Note: the PDK is modified. The flow below ran on ASAP7 with modified .lib files, in which the cells' delays, pin capacitances and power were randomly rescaled. The results are therefore not those of the original ASAP7. The other PDK files (.lef, .gds, wire RC) are unchanged.

$ cat src/rtl/operand_regfile.sv
// Dual-bank (GPR/FPR) operand register file with registered reads, write-through bypass
// and the FP condition-code flag.
module operand_regfile #(
  parameter int unsigned DATA_W   = 32,
  parameter int unsigned NUM_REGS = 32,
  parameter int unsigned ADDR_W   = $clog2(NUM_REGS)
) (
  input  logic              clk,
  input  logic              rst,
  input  logic              rd_req,
  input  logic [ADDR_W-1:0] ra_addr,
  input  logic              ra_float,
  input  logic [ADDR_W-1:0] rb_addr,
  input  logic              rb_float,
  output logic              rd_valid,
  output logic [DATA_W-1:0] operand_a,
  output logic [DATA_W-1:0] operand_b,
  input  logic              wr_en,
  input  logic              wr_float,
  input  logic [ADDR_W-1:0] wr_addr,
  input  logic [DATA_W-1:0] wr_data,
  input  logic              cc_we,
  input  logic              cc_in,
  output logic              fp_cc_q
);

  logic [DATA_W-1:0] gpr_q [NUM_REGS];
  logic [DATA_W-1:0] fpr_q [NUM_REGS];
  logic [DATA_W-1:0] operand_a_q, operand_b_q;
  logic [DATA_W-1:0] operand_a_d, operand_b_d;
  logic              rd_valid_q;
  logic              cc_q;

  logic wr_ok;
  logic ra_ok, rb_ok;

  // GPR0 is hardwired zero; out-of-range indices are never stored or read.
  always_comb begin
    wr_ok = wr_en && (32'(wr_addr) < NUM_REGS) && !(!wr_float && (wr_addr == '0));
    ra_ok = (32'(ra_addr) < NUM_REGS) && !(!ra_float && (ra_addr == '0));
    rb_ok = (32'(rb_addr) < NUM_REGS) && !(!rb_float && (rb_addr == '0));
  end

  always_comb begin
    operand_a_d = '0;
    if (ra_ok) begin
      if (wr_ok && (wr_float == ra_float) && (wr_addr == ra_addr)) begin
        operand_a_d = wr_data;
      end else begin
        operand_a_d = ra_float ? fpr_q[ra_addr] : gpr_q[ra_addr];
      end
    end
  end

  always_comb begin
    operand_b_d = '0;
    if (rb_ok) begin
      if (wr_ok && (wr_float == rb_float) && (wr_addr == rb_addr)) begin
        operand_b_d = wr_data;
      end else begin
        operand_b_d = rb_float ? fpr_q[rb_addr] : gpr_q[rb_addr];
      end
    end
  end

  always_ff @(posedge clk) begin
    if (rst) begin
      for (int i = 0; i < int'(NUM_REGS); i++) begin
        gpr_q[i] <= '0;
        fpr_q[i] <= '0;
      end
      cc_q        <= 1'b0;
      rd_valid_q  <= 1'b0;
      operand_a_q <= '0;
      operand_b_q <= '0;
    end else begin
      if (wr_ok) begin
        if (wr_float) begin
          fpr_q[wr_addr] <= wr_data;
        end else begin
          gpr_q[wr_addr] <= wr_data;
        end
      end
      if (cc_we) begin
        cc_q <= cc_in;
      end
      rd_valid_q <= rd_req;
      // Operands hold their last value when no read is requested.
      if (rd_req) begin
        operand_a_q <= operand_a_d;
        operand_b_q <= operand_b_d;
      end
    end
  end

  assign rd_valid  = rd_valid_q;
  assign operand_a = operand_a_q;
  assign operand_b = operand_b_q;
  assign fp_cc_q   = cc_q;

endmodule

$ cat config.mk
export PLATFORM = asap7
export DESIGN_NAME = operand_regfile
export DESIGN_NICKNAME = d
export VERILOG_FILES = /design/src/rtl/operand_regfile.sv
export SDC_FILE = /design/constraint.sdc
export NUM_CORES = 2
export LEC_CHECK = 0
export ABC_AREA = 1
export BUFFER_PORTS_ARGS = -buffer_cell BUFx2_ASAP7_75t_R
export CORE_MARGIN = 2
export CORE_UTILIZATION = 35
export CORNER = TC
export CTS_CLUSTER_DIAMETER = 30
export DETAILED_ROUTE_END_ITERATION = 12
export PLACE_DENSITY_LB_ADDON = 0.3
export SLEW_MARGIN = 40
export SYNTH_ARGS = -nofsm -noshare
export SYNTH_HDL_FRONTEND = slang
export SYNTH_SLANG_ARGS = --single-unit
export TC_NLDM_LIB_FILES = /design/modified/asap7sc7p5t_AO_RVT_TT_nldm_211120.lib /design/modified/asap7sc7p5t_INVBUF_RVT_TT_nldm_220122.lib /design/modified/asap7sc7p5t_OA_RVT_TT_nldm_211120.lib /design/modified/asap7sc7p5t_SIMPLE_RVT_TT_nldm_211120.lib /design/modified/asap7sc7p5t_SEQ_RVT_TT_nldm_220123.lib
$ cat constraint.sdc
# times in ps, capacitances in fF
create_clock -name clk -period 280 [get_ports clk]
set_input_delay 14 -clock clk [delete_from_list [all_inputs] [get_ports clk]]
set_output_delay 14 -clock clk [all_outputs]
set_load 2 [all_outputs]
$ cat asap7_excerpts/config.mk
# Some lines of asap7/config.mk
# A value set with ?= is a default, which the design's own settings replace.
export DONT_USE_CELLS          = *x1p*_ASAP7* *xp*_ASAP7*
export DONT_USE_CELLS          += SDF* ICG*
export IO_PLACER_H             ?= M4
export IO_PLACER_V             ?= M5
export PLACE_DENSITY ?= 0.60
export MIN_ROUTING_LAYER       ?= M2
export MIN_CLK_ROUTING_LAYER   ?= M4
export MAX_ROUTING_LAYER       ?= M7
$ cat asap7_excerpts/tech.lef
# Some lines of asap7/lef/asap7_tech_1x_201209.lef
LAYER M1
  TYPE ROUTING ;
  DIRECTION VERTICAL ;
  PITCH 0.036 ;
  WIDTH 0.018 ;
END M1
LAYER M2
  TYPE ROUTING ;
  DIRECTION HORIZONTAL ;
  WIDTH 0.018 ;
  PITCH 0.045 0.036 ;
END M2
LAYER M3
  TYPE ROUTING ;
  DIRECTION VERTICAL ;
  PITCH 0.036 ;
  WIDTH 0.018 ;
END M3
LAYER M4
  TYPE ROUTING ;
  DIRECTION HORIZONTAL ;
  PITCH 0.048 ;
  WIDTH 0.024 ;
END M4
LAYER M5
  TYPE ROUTING ;
  DIRECTION VERTICAL ;
  PITCH 0.048 ;
  WIDTH 0.024 ;
END M5
LAYER M6
  TYPE ROUTING ;
  DIRECTION HORIZONTAL ;
  PITCH 0.064 ;
  WIDTH 0.032 ;
END M6
LAYER M7
  TYPE ROUTING ;
  DIRECTION VERTICAL ;
  PITCH 0.064 ;
  WIDTH 0.032 ;
  TYPE ROUTING ;
  DIRECTION VERTICAL ;
END M7
# Some lines of asap7/lef/asap7sc7p5t_28_R_1x_220121a.lef
SITE asap7sc7p5t
  CLASS CORE ;
  SIZE 0.054 BY 0.270 ;
END asap7sc7p5t
$ cat asap7_excerpts/setRC.tcl
# Some lines of asap7/setRC.tcl
# kohm/um and fF/um, for estimates until the routed wires are extracted.
set_layer_rc -layer M2 -resistance 4.62311E-02 -capacitance 1.84542E-01
set_layer_rc -layer M3 -resistance 3.63251E-02 -capacitance 1.53955E-01
set_layer_rc -layer M4 -resistance 2.03083E-02 -capacitance 1.89434E-01
set_layer_rc -layer M5 -resistance 1.93005E-02 -capacitance 1.71593E-01
set_layer_rc -layer M6 -resistance 1.18619E-02 -capacitance 1.76146E-01
set_layer_rc -layer M7 -resistance 1.25311E-02 -capacitance 1.47030E-01
set_wire_rc -signal -resistance 3.23151E-02 -capacitance 1.73323E-01
set_wire_rc -clock -resistance 5.13971E-02 -capacitance 1.44549E-01
$ cat asap7_excerpts/modified/cells.lib
/* modified .lib (not the original values) */
/* Excerpt of the modified library that the flow read. Cells: for some kinds of gate, the type with
   the most total area after synthesis. Some cells of the worst setup path after synthesis are
   included. Some of that path's arcs have their delay table, with only the index points near the
   path's slews and loads. Further tables are examples, with their first few index points only.
   Units and nominal conditions, the same in each file, are given once. Other cells, attributes and
   tables are omitted. */
/* /design/modified/asap7sc7p5t_AO_RVT_TT_nldm_211120.lib (modified) */
library (asap7sc7p5t_AO_RVT_TT_nldm_211120) {
  delay_model : table_lookup;
  capacitive_load_unit (1,ff);
  leakage_power_unit : "1pW";
  time_unit : "1ps";
  voltage_unit : "1V";
  nom_voltage : 0.7;
  lu_table_template (delay_template_7x7_x1) {
    variable_1 : input_net_transition;
    variable_2 : total_output_net_capacitance;
  }
  power_lut_template (power_template_7x7_x1) {
    variable_1 : input_transition_time;
    variable_2 : total_output_net_capacitance;
  }
  cell (AO21x1_ASAP7_75t_R) {
    area : 0.08748;
    pin (Y) {
      direction : output;
      function : "(A1 * A2) + (B)";
      timing () {
        related_pin : "A1";
        timing_sense : positive_unate;
        timing_type : combinational;
        cell_fall (delay_template_7x7_x1) {
          index_1 ("10, 20");
          index_2 ("0.72, 1.44");
          values ( \
            "19.0517, 21.7892", \
            "21.9846, 24.7115" \
          );
        }
      }
    }
    pin (A1) {
      direction : input;
      capacitance : 0.656109;
      rise_capacitance : 0.656109;
      fall_capacitance : 0.646025;
    }
    pin (A2) {
      direction : input;
      capacitance : 0.672624;
      rise_capacitance : 0.672624;
      fall_capacitance : 0.67214;
    }
    pin (B) {
      direction : input;
      capacitance : 0.67347;
      rise_capacitance : 0.666122;
      fall_capacitance : 0.67347;
    }
  }
  cell (AOI21x1_ASAP7_75t_R) {
    area : 0.11664;
    leakage_power () {
      value : 67.2883;
    }
    pin (Y) {
      direction : output;
      function : "(!A1 * !B) + (!A2 * !B)";
      internal_power () {
        related_pin : "B";
        when : "(!A1 * !A2)";
        rise_power (power_template_7x7_x1) {
          index_1 ("5, 10");
          index_2 ("0.36, 0.72, 1.44");
          values ( \
            "0.175023, 0.177747, 0.18107", \
            "0.171059, 0.174446, 0.177511" \
          );
        }
      }
    }
    pin (A1) {
      direction : input;
      capacitance : 1.31277;
      rise_capacitance : 1.29662;
      fall_capacitance : 1.31277;
    }
    pin (A2) {
      direction : input;
      capacitance : 1.13668;
      rise_capacitance : 1.13668;
      fall_capacitance : 1.13571;
    }
    pin (B) {
      direction : input;
      capacitance : 1.33856;
      rise_capacitance : 1.33856;
      fall_capacitance : 1.33623;
    }
  }
}
/* /design/modified/asap7sc7p5t_INVBUF_RVT_TT_nldm_220122.lib (modified) */
library (asap7sc7p5t_INVBUF_RVT_TT_nldm_211120) {
  lu_table_template (delay_template_7x7_x1) {
    variable_1 : input_net_transition;
    variable_2 : total_output_net_capacitance;
  }
  cell (BUFx2_ASAP7_75t_R) {
    area : 0.0729;
    leakage_power () {
      value : 98.2267;
    }
    pin (Y) {
      direction : output;
      function : "A";
      timing () {
        related_pin : "A";
        timing_sense : positive_unate;
        timing_type : combinational;
        cell_fall (delay_template_7x7_x1) {
          index_1 ("5, 10");
          index_2 ("2.88, 5.76");
          values ( \
            "24.0998, 29.9942", \
            "26.0117, 31.9067" \
          );
        }
      }
    }
    pin (A) {
      direction : input;
      capacitance : 0.523593;
      rise_capacitance : 0.523593;
      fall_capacitance : 0.523545;
    }
  }
  cell (INVx1_ASAP7_75t_R) {
    area : 0.04374;
    leakage_power () {
      value : 27.6258;
    }
    pin (Y) {
      direction : output;
      function : "!A";
      timing () {
        related_pin : "A";
        timing_sense : negative_unate;
        timing_type : combinational;
        cell_rise (delay_template_7x7_x1) {
          index_1 ("5, 10");
          index_2 ("0.72, 1.44, 2.88");
          values ( \
            "8.9793, 12.7936, 20.2481", \
            "11.3092, 15.1007, 22.5068" \
          );
        }
      }
    }
    pin (A) {
      direction : input;
      capacitance : 0.582732;
      rise_capacitance : 0.582732;
      fall_capacitance : 0.582468;
    }
  }
}
/* /design/modified/asap7sc7p5t_OA_RVT_TT_nldm_211120.lib (modified) */
library (asap7sc7p5t_OA_RVT_TT_nldm_211120) {
  lu_table_template (delay_template_7x7_x1) {
    variable_1 : input_net_transition;
    variable_2 : total_output_net_capacitance;
  }
  cell (OAI21x1_ASAP7_75t_R) {
    area : 0.11664;
    leakage_power () {
      value : 103.663;
    }
    pin (Y) {
      direction : output;
      function : "(!A1 * !A2) + (!B)";
      timing () {
        related_pin : "A1";
        timing_sense : negative_unate;
        timing_type : combinational;
        cell_rise (delay_template_7x7_x1) {
          index_1 ("5, 10");
          index_2 ("0.72, 1.44, 2.88");
          values ( \
            "13.2244, 16.8722, 24.1116", \
            "15.1662, 18.8506, 26.1357" \
          );
        }
      }
    }
    pin (A1) {
      direction : input;
      capacitance : 1.17914;
      rise_capacitance : 1.17914;
      fall_capacitance : 1.16287;
    }
    pin (A2) {
      direction : input;
      capacitance : 1.00965;
      rise_capacitance : 1.00965;
      fall_capacitance : 1.00957;
    }
    pin (B) {
      direction : input;
      capacitance : 1.32573;
      rise_capacitance : 1.32346;
      fall_capacitance : 1.32573;
    }
  }
}
/* /design/modified/asap7sc7p5t_SIMPLE_RVT_TT_nldm_211120.lib (modified) */
library (asap7sc7p5t_SIMPLE_RVT_TT_nldm_211120) {
  lu_table_template (delay_template_7x7_x1) {
    variable_1 : input_net_transition;
    variable_2 : total_output_net_capacitance;
  }
  power_lut_template (power_template_7x7_x1) {
    variable_1 : input_transition_time;
    variable_2 : total_output_net_capacitance;
  }
  cell (AND3x1_ASAP7_75t_R) {
    area : 0.08748;
    leakage_power () {
      value : 66.5016;
    }
    pin (Y) {
      direction : output;
      function : "(A * B * C)";
    }
    pin (A) {
      direction : input;
      capacitance : 0.572062;
      rise_capacitance : 0.571429;
      fall_capacitance : 0.572062;
    }
    pin (B) {
      direction : input;
      capacitance : 0.536425;
      rise_capacitance : 0.536425;
      fall_capacitance : 0.524868;
    }
    pin (C) {
      direction : input;
      capacitance : 0.535721;
      rise_capacitance : 0.535721;
      fall_capacitance : 0.523099;
    }
  }
  cell (AND3x4_ASAP7_75t_R) {
    area : 0.20412;
    pin (Y) {
      direction : output;
      function : "(A * B * C)";
      timing () {
        related_pin : "A";
        timing_sense : positive_unate;
        timing_type : combinational;
        cell_fall (delay_template_7x7_x1) {
          index_1 ("5, 10");
          index_2 ("2.88, 5.76, 11.52");
          values ( \
            "25.8501, 29.6273, 35.8688", \
            "27.6489, 31.4263, 37.6704" \
          );
        }
      }
    }
    pin (A) {
      direction : input;
      capacitance : 0.965064;
      rise_capacitance : 0.96369;
      fall_capacitance : 0.965064;
    }
    pin (B) {
      direction : input;
      capacitance : 0.924258;
      rise_capacitance : 0.924258;
      fall_capacitance : 0.888881;
    }
    pin (C) {
      direction : input;
      capacitance : 0.955247;
      rise_capacitance : 0.955247;
      fall_capacitance : 0.918843;
    }
  }
  cell (NAND2x1_ASAP7_75t_R) {
    area : 0.08748;
    leakage_power () {
      value : 64.7772;
    }
    pin (Y) {
      direction : output;
      function : "(!A) + (!B)";
      timing () {
        related_pin : "B";
        timing_sense : negative_unate;
        timing_type : combinational;
        cell_fall (delay_template_7x7_x1) {
          index_1 ("20, 40");
          index_2 ("0.72, 1.44, 2.88");
          values ( \
            "8.88775, 11.4047, 15.4388", \
            "11.2262, 14.7023, 20.1554" \
          );
        }
      }
      internal_power () {
        related_pin : "B";
        rise_power (power_template_7x7_x1) {
          index_1 ("5, 10, 20");
          index_2 ("0.72, 1.44");
          values ( \
            "0.174506, 0.181447", \
            "0.16764, 0.173079", \
            "0.160849, 0.164987" \
          );
        }
      }
    }
    pin (A) {
      direction : input;
      capacitance : 0.901067;
      rise_capacitance : 0.901067;
      fall_capacitance : 0.868114;
    }
    pin (B) {
      direction : input;
      capacitance : 0.901201;
      rise_capacitance : 0.899847;
      fall_capacitance : 0.901201;
    }
  }
  cell (NOR2x1_ASAP7_75t_R) {
    area : 0.08748;
    leakage_power () {
      value : 61.5471;
    }
    pin (Y) {
      direction : output;
      function : "(!A * !B)";
    }
    pin (A) {
      direction : input;
      capacitance : 1.15156;
      rise_capacitance : 1.1083;
      fall_capacitance : 1.15156;
    }
    pin (B) {
      direction : input;
      capacitance : 1.16976;
      rise_capacitance : 1.16976;
      fall_capacitance : 1.16692;
    }
  }
  cell (NOR2x2_ASAP7_75t_R) {
    area : 0.1458;
    pin (Y) {
      direction : output;
      function : "(!A * !B)";
      timing () {
        related_pin : "B";
        timing_sense : negative_unate;
        timing_type : combinational;
        cell_rise (delay_template_7x7_x1) {
          index_1 ("20, 40");
          index_2 ("2.88, 5.76, 11.52");
          values ( \
            "12.3277, 16.7765, 25.5312", \
            "15.7817, 21.5207, 30.5209" \
          );
        }
      }
    }
    pin (A) {
      direction : input;
      capacitance : 2.22041;
      rise_capacitance : 2.14204;
      fall_capacitance : 2.22041;
    }
    pin (B) {
      direction : input;
      capacitance : 2.35845;
      rise_capacitance : 2.35845;
      fall_capacitance : 2.35005;
    }
  }
  cell (OR3x1_ASAP7_75t_R) {
    area : 0.08748;
    leakage_power () {
      value : 96.8108;
    }
    pin (Y) {
      direction : output;
      function : "(A) + (B) + (C)";
    }
    pin (A) {
      direction : input;
      capacitance : 0.627;
      rise_capacitance : 0.627;
      fall_capacitance : 0.624777;
    }
    pin (B) {
      direction : input;
      capacitance : 0.586246;
      rise_capacitance : 0.574248;
      fall_capacitance : 0.586246;
    }
    pin (C) {
      direction : input;
      capacitance : 0.586549;
      rise_capacitance : 0.573431;
      fall_capacitance : 0.586549;
    }
  }
  cell (OR3x2_ASAP7_75t_R) {
    area : 0.10206;
    pin (Y) {
      direction : output;
      function : "(A) + (B) + (C)";
      timing () {
        related_pin : "B";
        timing_sense : positive_unate;
        timing_type : combinational;
        cell_fall (delay_template_7x7_x1) {
          index_1 ("20, 40");
          index_2 ("5.76, 11.52");
          values ( \
            "34.0034, 41.7457", \
            "37.3905, 45.0945" \
          );
        }
      }
    }
    pin (A) {
      direction : input;
      capacitance : 0.626948;
      rise_capacitance : 0.626948;
      fall_capacitance : 0.62616;
    }
    pin (B) {
      direction : input;
      capacitance : 0.584179;
      rise_capacitance : 0.572125;
      fall_capacitance : 0.584179;
    }
    pin (C) {
      direction : input;
      capacitance : 0.615298;
      rise_capacitance : 0.603029;
      fall_capacitance : 0.615298;
    }
  }
  cell (XOR2x2_ASAP7_75t_R) {
    area : 0.16038;
    leakage_power () {
      value : 201.008;
    }
    pin (Y) {
      direction : output;
      function : "(A * !B) + (!A * B)";
      timing () {
        related_pin : "A";
        timing_sense : positive_unate;
        timing_type : combinational;
        when : "!B";
        cell_rise (delay_template_7x7_x1) {
          index_1 ("5, 10");
          index_2 ("1.44, 2.88, 5.76");
          values ( \
            "20.6056, 24.1002, 30.0894", \
            "21.6847, 25.1769, 31.166" \
          );
        }
      }
    }
    pin (A) {
      direction : input;
      capacitance : 1.16025;
      rise_capacitance : 1.05733;
      fall_capacitance : 1.16025;
    }
    pin (B) {
      direction : input;
      capacitance : 1.22476;
      rise_capacitance : 1.22476;
      fall_capacitance : 1.21506;
    }
  }
}
/* /design/modified/asap7sc7p5t_SEQ_RVT_TT_nldm_220123.lib (modified) */
library (asap7sc7p5t_SEQ_RVT_TT_nldm_220123) {
  lu_table_template (delay_template_7x7) {
    variable_1 : input_net_transition;
    variable_2 : total_output_net_capacitance;
  }
  power_lut_template (passive_power_template_7x1) {
    variable_1 : input_transition_time;
  }
  cell (DFFHQNx1_ASAP7_75t_R) {
    area : 0.2916;
    leakage_power () {
      value : 199.871;
    }
    pin (QN) {
      direction : output;
      function : "IQN";
      timing () {
        related_pin : "CLK";
        timing_sense : non_unate;
        timing_type : rising_edge;
        cell_rise (delay_template_7x7) {
          index_1 ("5, 10");
          index_2 ("0.72, 1.44");
          values ( \
            "50.6364, 55.8992", \
            "52.5002, 57.7689" \
          );
        }
      }
    }
    pin (CLK) {
      direction : input;
      capacitance : 0.545946;
      rise_capacitance : 0.545637;
      fall_capacitance : 0.545946;
      internal_power () {
        when : "(!D * !QN)";
        fall_power (passive_power_template_7x1) {
          index_1 ("5, 10, 20");
          values ( \
            "0.728773, 0.724414, 0.716923" \
          );
        }
      }
    }
    pin (D) {
      direction : input;
      capacitance : 0.642645;
      rise_capacitance : 0.642645;
      fall_capacitance : 0.639062;
    }
    ff (IQN,IQNN) {
      clocked_on : "CLK";
      next_state : "!D";
    }
  }
}
The following results are with the modified .lib, not the original.
Use of the excerpt's cells after synthesis
{"cell_type": "DFFHQNx1", "count": 2082, "area_um2": 607.111}
{"cell_type": "AOI21x1", "count": 1525, "area_um2": 177.876}
{"cell_type": "NAND2x1", "count": 1998, "area_um2": 174.785}
{"cell_type": "NOR2x1", "count": 1953, "area_um2": 170.848}
{"cell_type": "AO21x1", "count": 1673, "area_um2": 146.354}
{"cell_type": "BUFx2", "count": 1337, "area_um2": 97.467}
{"cell_type": "INVx1", "count": 1446, "area_um2": 63.248}
{"cell_type": "OR3x1", "count": 328, "area_um2": 28.693}
{"cell_type": "OAI21x1", "count": 96, "area_um2": 11.197}
{"cell_type": "AND3x1", "count": 62, "area_um2": 5.424}
{"cell_type": "XOR2x2", "count": 11, "area_um2": 1.764}
{"cell_type": "NOR2x2", "count": 2, "area_um2": 0.292}
{"cell_type": "AND3x4", "count": 1, "area_um2": 0.204}
{"cell_type": "OR3x2", "count": 1, "area_um2": 0.102}
{"cell_type": "other types (25)", "count": 3014, "area_um2": 381.690}
{"cell_type": "total", "count": 15529, "area_um2": 1867.056}

Cell delays on the worst setup path before layout
OpenSTA, ideal clock, no wires.
{"block": "synth_path_start", "kind": "input-to-reg", "input_arrival_ps": 14.0}
{"cell_type": "BUFx2", "arc": "A to Y", "edge_in_out": "fall to fall", "in_slew_ps": 0.0, "load_cap_fF": 5.70, "cell_delay_ps": 28.0}
{"cell_type": "OR3x2", "arc": "B to Y", "edge_in_out": "fall to fall", "in_slew_ps": 26.3, "load_cap_fF": 5.85, "cell_delay_ps": 35.2}
{"cell_type": "NOR2x2", "arc": "B to Y", "edge_in_out": "fall to rise", "in_slew_ps": 20.7, "load_cap_fF": 4.87, "cell_delay_ps": 15.5}
{"cell_type": "NAND2x1", "arc": "B to Y", "edge_in_out": "rise to fall", "in_slew_ps": 21.2, "load_cap_fF": 0.96, "cell_delay_ps": 9.9}
{"cell_type": "AND2x4", "arc": "B to Y", "edge_in_out": "fall to fall", "in_slew_ps": 11.3, "load_cap_fF": 2.09, "cell_delay_ps": 21.5}
{"cell_type": "AND3x4", "arc": "A to Y", "edge_in_out": "fall to fall", "in_slew_ps": 9.3, "load_cap_fF": 2.29, "cell_delay_ps": 26.6}
{"cell_type": "BUFx12f", "arc": "A to Y", "edge_in_out": "fall to fall", "in_slew_ps": 12.2, "load_cap_fF": 11.71, "cell_delay_ps": 23.9}
{"cell_type": "BUFx12f", "arc": "A to Y", "edge_in_out": "fall to fall", "in_slew_ps": 13.9, "load_cap_fF": 6.46, "cell_delay_ps": 22.1}
{"cell_type": "AO21x1", "arc": "A1 to Y", "edge_in_out": "fall to fall", "in_slew_ps": 10.1, "load_cap_fF": 1.18, "cell_delay_ps": 20.8}
{"cell_type": "BUFx6f", "arc": "A to Y", "edge_in_out": "fall to fall", "in_slew_ps": 12.0, "load_cap_fF": 9.22, "cell_delay_ps": 25.7}
{"cell_type": "BUFx12f", "arc": "A to Y", "edge_in_out": "fall to fall", "in_slew_ps": 17.0, "load_cap_fF": 11.67, "cell_delay_ps": 25.7}
{"cell_type": "NOR2x1", "arc": "B to Y", "edge_in_out": "fall to rise", "in_slew_ps": 13.9, "load_cap_fF": 0.67, "cell_delay_ps": 8.1}
{"cell_type": "AO21x2", "arc": "B to Y", "edge_in_out": "rise to rise", "in_slew_ps": 12.1, "load_cap_fF": 0.64, "cell_delay_ps": 14.7}
{"block": "synth_path_end", "arrival_ps": 291.7, "required_ps": 261.4, "path_slack_ps": -30.3}

The following results are with the modified .lib, not the original.
==> results.yml <==
setup_path:
  crit_chain: "BUFx8 -> BUFx3 -> BUFx24 -> BUFx24 -> NAND2x1 -> NAND2x1 -> NOR2x1 -> NOR2x1 -> AOI21x1 -> NAND2x1 -> NAND3x1 -> NAND3x1 -> NAND3x1 -> NAND2x1 -> AOI21x1"
  startpoint_type: "input port"
  critPathArrivalTime_ps: 420
  rr_worst_depth: 10
  reg2reg_slack_ps: -0.9
  slowest_delay_ps: 42
  worstSetupEndpointType: "flop"
  crit_path_frequent_cell: "NAND2x1"
  r2r_end: "operand_a[26]"
  worst-setup-path-type: "input port to flop"
  worst-path-max-fanout: 53
  cp.required_ps: 403
  cp_slowest_cell: "BUFx3"
  r2r-start: "fpr_q[29][26]"
place:
  hpwl_mm: 53.7
  place.port_buffers: 121
  gp_congestion: 0.653
  pre_cts_slack_ps: -113
  dp_cells: 16700
yosys:
  syn_avg_cell_area_um2: 0.120
  synthDistinctLibCells: 39
  synth-seq-cells: 2082
  synthesis.nets: 15600
  ys_top_cells_by_area: "DFFHQNx1, AOI21x1, NAND2x1, NOR2x1, AO21x1"
  synth_cells: 15500
  synthesis.area_um2: 1870
  synth_ff_type: "DFFHQNx1"
  synth_top_cell_area_share_pct: 32.5
  yosysTopAreaCell: "DFFHQNx1"
  yosysSeqAreaShare_pct: 32.5
  yosysMostFrequentCell: "DFFHQNx1"
  yosysWarnings: 1
  synthArstFlopShare_pct: 0
  synth_commonest_cells: "DFFHQNx1, NAND2x1, NOR2x1"
die:
  dieWidth_um: 77.0
  coreArea_um2: 5300
  placementRows: 269
  die_area_um2: 5930
  die_h_um: 77.0
  start_util_pct: 35.2
  ios: 122
power:
  power.density_nw_per_um2: 10800
  total_power_mw: 22.7
  irDropWorstVdd_uv: 5220
  power_leakage_nw: 1350
  clkPwrFrac_pct: 33.5
  p_seq_share_pct: 49.8
  intPower_mw: 16.1
  power.switching_mw: 6.62
  comb_power_share_pct: 16.8
  swShare_pct: 29.1
layout:
  nets: 16400
  instances_no_fill: 17300
  diodes: 0
  final_layout_size_suffix_gt1_share_pct: 23.8
  area_delta_synth_final_pct: 12.1
detailed_routing:
  wl_m2_mm: 24.4
  via_per_inst: 9.24
  drcViolationCount: 0
  vias: 160000
  finalWirelength_mm: 74.1
  wl_per_cell_um: 4.29
  m3_length_mm: 34.5
  postRouteAntennaNets: 0
  top_signal_layer_used: "M6"
  dr.pass1.iters: 6
  drt-initial-drc-count: 3567
  wl_m4_mm: 12.2
clocking:
  cts_buffers: 137
  cts.sinks: 2082
  clock_latency_ps: 151
  cts.path.max_buffers: 4
  clk_pin_slew_ps: 19
  htreeDepth: 4
  root_buffer: "BUFx16f"
  cts_tree: "done"
run:
  maxCapViolCount: 0
global_route:
  grt_pass1_wl_mm: 98.5
  grt_pass1_vias: 128000
  grt_overflow: 0
  grt_use_total_pct: 14.2
  grt_start_max_net_pins: 69
timing:
  layout_min_cycle_time_ps: 297
  setup_viol: 18
  slew_violations: 0
  finalHoldViolCount: 0
  setup_ws_ps: -16.7
  fmax_mhz: 3370
  setup_tns_ps: -82.4
  fin_crit_sh_pct: 106
  whs_ps: 13.7
  worst_pin_slew_ps: 210
  rsz0062_at_grt: "yes"
  slew_headroom_pct: 34.5
  clock_skew_ps: 14.8
run_status:
  violations: "setup timing"
  status: "complete, but fails checks"
min_path:
  hold_end: "fpr_q[14][28]"
  worstHoldPathCells: 6
  hold_class: "input port to flop"
  worstHoldStart: "wr_en"
-- cells by family after synthesis --
group / Yosys count / synth area share (%)
xor gates and xnor gates: 11 / 0.0945
buffers and inverters: 3077 / 11.1
and+or+nand+nor: 4913 / 25.0
DFF: 2082 / 32.5
AOI/OAI and AO/OA: 5446 / 31.3
-- flip-flops by register name (all words and copies together), names as in the netlist --
register and cells:
fp_cc_q 1, fpr_q 1024, gpr_q 992, operand_a 32, operand_b 32, rd_valid 1
-- through the flow --
step                      cell area, um^2  util, %
after floorplan                      1880        -
final                                2090     39.5
after detailed placement             1990     37.6
after CTS                            2090     39.4
after global routing                 2090     39.5
after global placement               1990     37.6
-- worst max path at each step --
| stage | to | start | slack [ps] |
|---|---|---|---|
| detailed placement | operand_a[23] | ra_addr[1] | -113 |
| global placement | operand_a[23] | ra_addr[1] | -115 |
| global route | operand_b[28] | operand_b[28] | -17 |
| floorplan | operand_b[7] | rb_addr[1] | -20 |
| finish | operand_b[17] | rb_addr[1] | -17 |
| CTS | operand_b[22] | operand_b[22] | -34 |
-- cell usage in the layout, fill, tap and decap left out, drive strengths merged --
master | netlist | routed
CKINVDC | 0 | 5
OAI21 | 96 | 96
XOR2 | 11 | 11
OAI22 | 1 | 1
AOI211 | 8 | 8
OR2 | 15 | 15
OR4 | 7 | 7
DFFHQN | 2082 | 2082
INV | 1455 | 1517
AOI22 | 129 | 129
NAND3 | 378 | 378
AO221 | 2 | 2
AO21 | 2543 | 2543
BUF | 1622 | 2489
AOI21 | 1525 | 1525
OR3 | 329 | 329
AOI221 | 79 | 79
NAND2 | 1998 | 1998
OR5 | 1 | 1
AND3 | 63 | 63
AO22 | 10 | 10
AO32 | 1031 | 1031
OA21 | 22 | 22
NOR3 | 127 | 127
NOR2 | 1955 | 1955
AND2 | 40 | 40
-- metal layers --
metal,track usage [%],up-vias
M1,-,54000
M2,31.3,90400
M3,28.1,13800
M4,6.46,1249
M5,3.44,53
M6,0.127,0
M7,0,-
-- power by group through the flow --
| stage | logic, mW | clock network, mW | registers, mW |
|---|---|---|---|
| final | 3.80 | 7.59 | 11.3 |
| after global routing | 3.87 | 7.82 | 11.3 |
| after CTS | 3.71 | 7.53 | 11.3 |
| after detailed placement | 3.63 | 0 | 11.7 |
| after global placement | 3.63 | 0 | 11.7 |
| after floorplan | 2.52 | 0 | 11.7 |
-- worst max-delay path: cells and delay by family --
kind                   cells  cell delay, ps
AOI/OAI and AO/OA          2              24
and+or+nand+nor            9             161
buffers and inverters      4             135
-- what timing repair did --
action                                  CTS  global route
setup buffers                            69            29
pin swaps                                 1            19
endpoints found under the hold margin  2075             0
gates resized for setup                 164            69
hold buffers                            240             0
setup endpoints to repair                74           335
-- layout make-up --
cell class                 count  area, um^2
sequential                  2082         607
fill                       25500        3210
timing repair buffer        2322         258
clock inverter                67        6.40
tap                          809        23.6
clock buffer                 167        62.3
multi-input combinational  10400        1070
inverter                    1455        66.4
No activity file was read; power rests on OpenSTA's default activity.
